[config.mk]
export PLATFORM = ihp-sg13g2
export DESIGN_NAME = bin_to_bcd_seq
export DESIGN_NICKNAME = d
export VERILOG_FILES = /design/src/rtl/bin_to_bcd_seq.sv
export SDC_FILE = /design/constraint.sdc
export NUM_CORES = 1
export LEC_CHECK = 0
export BUFFER_PORTS_ARGS = -buffer_cell sg13g2_buf_4
export CAP_MARGIN = 20
export CORE_MARGIN = 25
export CORE_UTILIZATION = 50
export CTS_CLUSTER_SIZE = 5
export DETAILED_ROUTE_END_ITERATION = 7
export PLACE_DENSITY = 0.77
export SYNTH_ARGS = -nofsm -noshare
export SYNTH_HDL_FRONTEND = slang
export SYNTH_SLANG_ARGS = --single-unit
[constraint.sdc]
create_clock -name clock -period 2 [get_ports clock]
set_clock_uncertainty 0.1 [all_clocks]
set_input_delay 0.4 -clock clock [delete_from_list [all_inputs] [get_ports clock]]
set_output_delay 0.4 -clock clock [all_outputs]
set_load 0.1 [all_outputs]
[src/rtl/bin_to_bcd_seq.sv]
// Sequential binary-to-BCD converter (shift-and-add-3), one input bit per clock.
// bin and bcd use ascending ranges so index 0 is the most significant bit.
module bin_to_bcd_seq #(
  parameter int unsigned WIDTH  = 8,
  parameter int unsigned DIGITS = 3
) (
  input  logic                  clock,
  input  logic                  resetn,
  input  logic                  start,
  input  logic [0:WIDTH-1]      bin,
  output logic                  busy,
  output logic                  done,
  output logic [0:4*DIGITS-1]   bcd,
  output logic                  ovf
);

  localparam int unsigned CW = (WIDTH > 1) ? $clog2(WIDTH) : 1;

  typedef enum logic [1:0] {IDLE, SHIFT, DONE} state_t;

  state_t                state_q;
  logic [WIDTH-1:0]      sr_q, sr_d;
  logic [4*DIGITS-1:0]   work_q, work_d, adj;
  logic                  acc_q, acc_d;
  logic [CW-1:0]         cnt_q;

  // One double-dabble step: digit-wise add-3, then shift {work, sr} left.
  // The bit leaving the top digit is a lost decimal carry, hence overflow.
  always_comb begin
    adj = work_q;
    for (int unsigned i = 0; i < DIGITS; i++) begin
      if (work_q[4*i +: 4] >= 4'd5) begin
        adj[4*i +: 4] = work_q[4*i +: 4] + 4'd3;
      end
    end
    {work_d, sr_d} = {adj, sr_q} << 1;
    acc_d = acc_q | adj[4*DIGITS-1];
  end

  always_ff @(posedge clock) begin
    if (!resetn) begin
      state_q <= IDLE;
      sr_q    <= '0;
      work_q  <= '0;
      acc_q   <= 1'b0;
      cnt_q   <= '0;
      busy    <= 1'b0;
      done    <= 1'b0;
      bcd     <= '0;
      ovf     <= 1'b0;
    end else begin
      case (state_q)
        IDLE: begin
          done <= 1'b0;
          if (start) begin
            sr_q    <= bin;
            work_q  <= '0;
            acc_q   <= 1'b0;
            cnt_q   <= '0;
            busy    <= 1'b1;
            state_q <= SHIFT;
          end
        end
        SHIFT: begin
          sr_q   <= sr_d;
          work_q <= work_d;
          acc_q  <= acc_d;
          cnt_q  <= cnt_q + 1'b1;
          if (cnt_q == CW'(WIDTH - 1)) begin
            bcd     <= work_d;
            ovf     <= acc_d;
            busy    <= 1'b0;
            done    <= 1'b1;
            state_q <= DONE;
          end
        end
        DONE: begin
          done    <= 1'b0;
          state_q <= IDLE;
        end
        default: begin
          busy    <= 1'b0;
          done    <= 1'b0;
          state_q <= IDLE;
        end
      endcase
    end
  end

endmodule

* After elaboration in Yosys (flattened, before gate mapping)
Index checks and enable logic that the tools add are counted.
** Word-level totals
- Word-level logic and storage cells :: 47
- Bits of input ports :: 11
- Output and inout bits :: 15
- Register bits after elaboration :: 41
** Operators by class
- Add/subtract/negate cells :: 4
- Bitwise gates (word level) :: 2
- $lt $le $gt $ge :: 3
- Reductions and logical operators :: 7
- Equality and inequality tests :: 5
- Mux-type cells :: 17
** Operator list (count)
- case mux 12 bit (2 select lines) :: 1
- case mux 8 bit (2 select lines) :: 1
- adder 4 x 2 -> 4 bit (second input constant) :: 3
- greater-or-equal comparator 4 x 3 -> 1 bit (second input constant) :: 3
- two-way mux 12 bit :: 1
- two-way mux 4 bit :: 3
- two-way mux 8 bit :: 1
- AND reduction 2 bit :: 4
- case mux 3 bit (2 select lines) :: 1
- two-way mux 2 bit :: 2
- != test 2 bit (second input constant) :: 2
- case mux 2 bit (2 select lines) :: 1
- adder 3 x 1 -> 3 bit (second input constant) :: 1
- equality test 3 bit (second input constant) :: 1
- two-way mux 1 bit :: 3
- two-way mux 3 bit :: 1
- case mux 1 bit (3 select lines) :: 1
- AND reduction 3 bit :: 1
- equality test 2 x 1 -> 1 bit (second input constant) :: 1
- equality test 2 bit (second input constant) :: 1
- logical NOT 2 bit :: 1
- case mux 1 bit (2 select lines) :: 1
- nonzero test 2 bit :: 1
- NOT 1 bit :: 1
- OR 1 bit :: 1

* Depth between registers and ports, before layout
Gate-level depths: netlist of the first run.
- Word-level depth :: 4
- Mapped depth :: 6
- Depth with buffers taken out :: 4

* Least setup slack after synthesis of the first run
No wires, ideal clock.
- Kind :: input port to flip-flop
- Start point :: input start
- End point :: register work_q[11]
- Buffers on the path :: 2
- Arrival :: 890 ps
- Setup slack :: 882 ps
- Required time :: 1772 ps
- Library setup time :: 128 ps
- Stages :: 6
- Cell sequence :: or2_1 buf_4 a21oi_2 buf_8 o21ai_1 o21ai_1
** Between the ends
- Longest elaborated chain between the ends :: 2
** Ends and longest elaborated chain
- start: declaration :: line 9 : input logic start,
- != test 2 bit (no line)
- AND reduction 2 bit (no line)
- end signal: assignment :: line 66 : work_q <= work_d;
- end: declaration :: line 23 : logic [4*DIGITS-1:0] work_q, work_d, adj;
Every way passes these cells.
A chain may end at the register's enable or synchronous reset.

* Final worst setup path of the first run
- Start point :: register state_q[0]
- End point :: register bcd[6] (netlist bit)
** Between the ends
- Longest elaborated chain between the ends :: 2
** Ends and longest elaborated chain
- start: declaration :: line 21 : state_t state_q;
- start signal: assignment :: line 42 : state_q <= IDLE;
- start signal: assignment :: line 61 : state_q <= SHIFT;
- start signal: assignment :: line 74 : state_q <= DONE;
- equality test 2 x 1 -> 1 bit :: line 52 : case (state_q)
- AND reduction 2 bit (no line)
- end signal: assignment :: line 70 : bcd <= work_d;
- end: declaration :: line 13 : output logic [0:4*DIGITS-1] bcd,
Every way passes these cells.

==> results_dict.tcl, run 1 <==
set metrics [dict create \
    route.metal3.wl_um 2670 \
    grt_setup_unrepaired "false" \
    final_hold_viol_count 0 \
    routed_via_density 5.56 \
    largest_family_of_logic_cells_by_synthesized_area "simple AND/OR/NAND/NOR gates" \
    postRouteAntennaNets 0 \
    synth_largest_type_area_fraction 0.540 \
    reg2regPathDepth 6 \
    cts.repair_timing.setup_buffer_count 0 \
    cp_slowest_stage_delay_ns 0.26 \
    initial_antenna_violation_count 0 \
    postRouteWirelength_um 6180 \
    dpl_worst_slack_ns 0.665 \
    worst_slack_setup_final_ns 0.708 \
    floorplan.core_area_um2 7110 \
    globalRouteOverflowTotal 0 \
    r2r-start "state_q[0]" \
    worst_ir_drop_vdd_v 0.00375 \
    maxSlewViolCount 0 \
    postLayoutCoreUtil 0.630 \
    cellLeakagePower_uw 0.186 \
    synthesis.area_per_instance_um2 17.2 \
    timing_worst_slew_pin_value_ns 0.278 \
    top_level_ports 26 \
    period_needed_ns 1.29 \
    timing.fmax_ghz 0.774 \
    drv_fanout 0 \
    startpoint "state_q[0]" \
    ctsHtreeMaxLevel 3 \
    grt_first_pass_wirelength_um 9940 \
    critical_path_data_arrival_time_ns 1.29 \
    synth-compound-area-share 0.163 \
    synthTopCellsByArea "sg13g2_dfrbpq_1 (54%), sg13g2_o21ai_1 (7.3%), sg13g2_a21oi_1 (5.1%), sg13g2_nor2_1 (5.1%), sg13g2_mux2_1 (3.9%)" \
    tapcells_inserted 0 \
    synth_xor_area_frac 0.0117 \
    tritoncts.num_buffers 9 \
    min_period_over_period 0.646 \
    gp_congestion 0.459 \
    reg2reg_slack_ns 0.71 \
    cpMostUsedCell "sg13g2_buf_1" \
    endpoint_kind "register" \
    detail_route.wirelength.metal2_um 3240 \
    tritoncts_clock_tree "done" \
    grt_max_degree 9 \
    root_buffer "sg13g2_buf_4" \
    drc 0 \
    crit_path_cell_trace "nand2b_2 > nor2_2 > buf_1 > buf_1 > nand2_1 > a21oi_1" \
    drt-initial-drc-count 114 \
    syn_area_um2 3720 \
    yosys.cell_types.count 27 \
    netlist_instances 216 \
    clock_tree_buffer_depth 2 \
    dp.final_hpwl_um 4710 \
    die_w_um 136 \
    critical_path_peak_fanout 8 \
    clock_latency_ns 0.22 \
    n_fill_cell 375 \
    sequential_fraction_of_the_synthesis_area 0.540 \
    setup_viol_count_final 0 \
    tns_ns 0 \
    path_class "register to register" \
    critPathSlowestCell "sg13g2_dfrbpq_1" \
    muxShareOfSynthArea 0.0390 \
    detailedRoute.firstPassIterationCount 4 \
    grt.total_usage 0.0487 \
    cts-hold-fix-buffers 0 \
    cp-start-kind "register" \
    most_used_cells_in_the_layout_excluding_fill_and_tap_cells "sg13g2_dfrbpq_1 (41), sg13g2_tiehi (41), sg13g2_buf_4 (34)" \
    detailroute.wirelength.metal4_um 257 \
    power.density_cell_area_nw_per_um2 355 \
    outcome "finished clean" \
    area_delta_synth_final_pct 20.2 \
    critical_path.reg2reg.endpoint "bcd[6]" \
    wire_per_inst_um 20.6 \
    layout-drive-gt1-share 0.137 \
    via_count_of_the_first_global_routing_pass 1706 \
    finish.net_count 306 \
    crit_path_end "bcd[6]" \
    total_via_count_in_the_routed_design 1669 \
    fp.dieArea_um2 18600 \
    relSlewSlack 0.889 \
    cts_repair_resize_count 0 \
    clkSlewWorstSetupHoldPaths_ns 0.04 \
    initial_utilization 0.524 \
    timing.hold.worst.class "register to register" \
    number_of_standard_cell_rows_in_the_floorplan 22 \
    synth_seq_cells 41 \
    numClockSinks 41 \
    synth-warning-count 1 \
    port_buffers 25 \
    synth_top_cell_by_area "sg13g2_dfrbpq_1" \
    synth_simple_gate_area_frac 0.185 \
    die_height_um 136 \
    critical_path_required_ns 2.00 \
    diodes 0 \
    drv.max_cap_violation_count 0 \
]
[worst max-delay path: cells and delay by family, from the launching register on]
family	cells	cell delay (ns)
compound gates	1	0.08
simple gates	3	0.37
flops	1	0.26
buf+inv	2	0.36
[kinds of logic (layout without fill, tap and decap cells)]
kind of cell / Yosys count / count (layout)
other cells: 1 / 41
flops: 41 / 41
buf+inv: 20 / 64
mux: 8 / 8
xor+xnor: 3 / 3
simple gates: 79 / 79
compound gates: 64 / 64
[per-layer routing]
metal,share of wire,global-route usage,vias to the layer above
Metal2,0.53,0.124,726
Metal5,0,0,-
Metal3,0.43,0.0767,44
Metal4,0.042,0,0
Metal1,-,-,899
[stage by stage]
stage	area, µm²	std cells	total power, µW	hold slack, ns
CTS	4480	300	1600	0.201
floorplan	4010	256	1210	0.169
finish	4480	300	1590	0.198
global placement	4310	284	1230	0.181
global route	4480	300	1650	0.222
detailed placement	4310	284	1240	0.184
[worst min path at each step]
stage	from	endpoint	slack, ns	cells past startpoint
global route	cnt_q[2]	cnt_q[2]	0.22	1
global placement	sr_q[6]	sr_q[6]	0.18	2
detailed placement	done	done	0.18	2
CTS	sr_q[2]	sr_q[2]	0.20	2
floorplan	sr_q[3]	sr_q[3]	0.17	2
finish	sr_q[2]	sr_q[2]	0.20	2
[sequential cells by signal (all words and copies together) (netlist names)]
register,count
acc_q,1
bcd,12
busy,1
cnt_q,3
done,1
ovf,1
sr_q,8
state_q,2
work_q,12
[Yosys cell counts]
cell	count
sg13g2_nor2_1	26
sg13g2_nor3_2	3
sg13g2_nand3_1	3
sg13g2_buf_8	3
sg13g2_xnor2_1	1
sg13g2_a22oi_1	12
sg13g2_nand2b_1	4
sg13g2_buf_1	1
sg13g2_inv_1	8
sg13g2_a21oi_2	1
sg13g2_xor2_1	2
sg13g2_a21oi_1	21
sg13g2_and3_1	3
sg13g2_nand2b_2	1
sg13g2_tiehi	1
sg13g2_mux2_1	8
sg13g2_nand3b_1	1
sg13g2_buf_2	3
sg13g2_buf_4	5
sg13g2_dfrbpq_1	41
sg13g2_nor2b_2	1
sg13g2_or2_1	7
sg13g2_nor3_1	11
sg13g2_o21ai_1	30
sg13g2_nand2_1	15
sg13g2_nor2_2	1
sg13g2_nor2b_1	3
[layout make-up]
cell class | count | area [µm²] | area share
Timing Repair Buffer | 40 | 472 | 0.105
Inverter | 8 | 43.5 | 0.00973
Tie cell | 41 | 298 | 0.0665
Multi-Input combinational cell | 154 | 1490 | 0.332
Clock inverter | 7 | 38.1 | 0.00851
Clock buffer | 9 | 131 | 0.0292
Sequential cell | 41 | 2010 | 0.449
[power by group]
group / total [µW] / internal [µW] / switching [µW]
Clock: 367 / 176 / 191
Sequential: 1140 / 1130 / 9.57
Combinational: 86.5 / 35.6 / 51.0
(Power assumes the default switching activity.)
==> run 2: changes to the inputs <==
==> constraint.sdc (replaced) <==
create_clock -name clock -period 1.3 [get_ports clock]
set_clock_uncertainty 0.1 [all_clocks]
set_input_delay 0.26 -clock clock [delete_from_list [all_inputs] [get_ports clock]]
set_output_delay 0.26 -clock clock [all_outputs]
set_load 0.1 [all_outputs]
==> results_dict.tcl, run 2 (synthesized netlist as in run 1, its figures left out) <==
set metrics [dict create \
    cp-start-kind "register" \
    initial_utilization 0.524 \
    fp.dieArea_um2 18600 \
    critPathSlowestCell "sg13g2_dfrbpq_1" \
    critical_path_required_ns 1.31 \
    grt_first_pass_wirelength_um 10200 \
    cp_slowest_stage_delay_ns 0.22 \
    relSlewSlack 0.908 \
    power_uw 2450 \
    cellLeakagePower_uw 0.179 \
    path_class "register to register" \
    detail_route.wirelength.metal2_um 3670 \
    floorplan.core_area_um2 7110 \
    ctsHtreeMaxLevel 3 \
    finish.cell_count_without_fillers 311 \
    timing.hold.worst.class "input pin to register" \
    clkSlewWorstSetupHoldPaths_ns 0.05 \
    cpMostUsedCell "sg13g2_buf_1" \
    power.density_cell_area_nw_per_um2 536 \
    detailroute.wirelength.metal4_um 118 \
    cts-hold-fix-buffers 0 \
    number_of_standard_cell_rows_in_the_floorplan 22 \
    tritoncts.num_buffers 9 \
    top_regs "bcd (12), work_q (12), sr_q (8)" \
    routed_via_density 5.41 \
    outcome "finished clean" \
    dp.final_hpwl_um 5020 \
    root_buffer "sg13g2_buf_4" \
    die_w_um 136 \
    maxSlewViolCount 0 \
    route.metal3.wl_um 2560 \
    final_hold_viol_count 0 \
    numClockSinks 41 \
    tritoncts_clock_tree "done" \
    via_count_of_the_first_global_routing_pass 1720 \
    setup_viol_count_final 0 \
    finish.net_count 317 \
    detailedRoute.firstPassIterationCount 4 \
    grt.total_usage 0.0504 \
    total_via_count_in_the_routed_design 1682 \
    grt_setup_unrepaired "false" \
    clock_latency_ns 0.23 \
    most_used_cells_in_the_layout_excluding_fill_and_tap_cells "sg13g2_dfrbpq_1 (41), sg13g2_tiehi (41), sg13g2_buf_4 (34)" \
    tapcells_inserted 0 \
    drv_fanout 0 \
    area_delta_synth_final_pct 22.9 \
    postRouteWirelength_um 6350 \
    timing.fmax_ghz 0.857 \
    critical_path_data_arrival_time_ns 1.18 \
    port_buffers 25 \
    top_level_ports 26 \
    endpoint_kind "register" \
    cts_repair_resize_count 0 \
    worst_ir_drop_vdd_v 0.00446 \
    tns_ns 0 \
    drv.max_cap_violation_count 0 \
    min_period_over_period 0.898 \
    drc 0 \
    initial_antenna_violation_count 0 \
    period_needed_ns 1.17 \
    clock_tree_buffer_depth 2 \
    grt_max_degree 9 \
    diodes 0 \
    wire_per_inst_um 20.4 \
    globalRouteOverflowTotal 0 \
    drt-initial-drc-count 142 \
    crit_path_cell_trace "nand2b_2 > nor2_2 > buf_1 > buf_1 > and3_1 > nor3_2" \
    number_of_placed_instances_with_taps_included 293 \
    timing_worst_slew_pin_value_ns 0.230 \
    critical_path_peak_fanout 7 \
    layout-drive-gt1-share 0.138 \
    gp_congestion 0.456 \
    die_height_um 136 \
    postRouteAntennaNets 0 \
]
==> run 2: final timing paths <==
| path | to | start | cells past startpoint | slack (ns) |
|---|---|---|---|---|
| min reg2reg | cnt_q[2] | cnt_q[2] | 1 | 0.20 |
| max | bcd[0] | state_q[1] | 6 | 0.13 |
| min | sr_q[0] | bin[7] | 4 | 0.18 |
| max reg2reg | bcd[0] | state_q[1] | 6 | 0.13 |
==> run 2: critical path: cells and delay by family, from the launching register on <==
family                 cells  cell delay (ns)
DFF                        1             0.22
and+or+nand+nor            4             0.45
buffers and inverters      2             0.27
==> run 2: layout make-up <==
class	instances	area (µm²)
clock inverter	7	38.1
fill	373	2530
sequential	41	2010
tie	41	298
inverter	8	43.5
multi-input combinational	154	1490
clock buffer	9	131
timing repair buffer	51	570
==> run 2: power by group <==
part / switching, µW / internal (µW) / total [µW]
Combinational: 80.2 / 60.0 / 140
Sequential: 15.1 / 1730 / 1750
Clock: 291 / 270 / 561
Total: 386 / 2060 / 2450
==> run 2: repair_timing <==
action / 4_1_cts / 5_1_grt
endpoints found under the setup margin: 0 / 1
hold endpoints to repair: 0 / 0
setup buffers: 0 / 2
==> run 2: routing by layer <==
metal   track usage  share of wire
Metal2        0.136           0.58
Metal3       0.0733           0.40
Metal4            0          0.019
Metal5            0              0
==> run 2: metrics by stage <==
step	util	area (µm²)	hold WS [ns]	worst slack (ns)
floorplan	-	4010	0.169	0.322
global placement	0.617	4380	0.182	0.172
detailed placement	0.618	4390	0.189	0.0943
CTS	0.642	4560	0.170	0.0752
global route	0.644	4570	0.184	0.0528
finish	0.644	4570	0.177	0.133
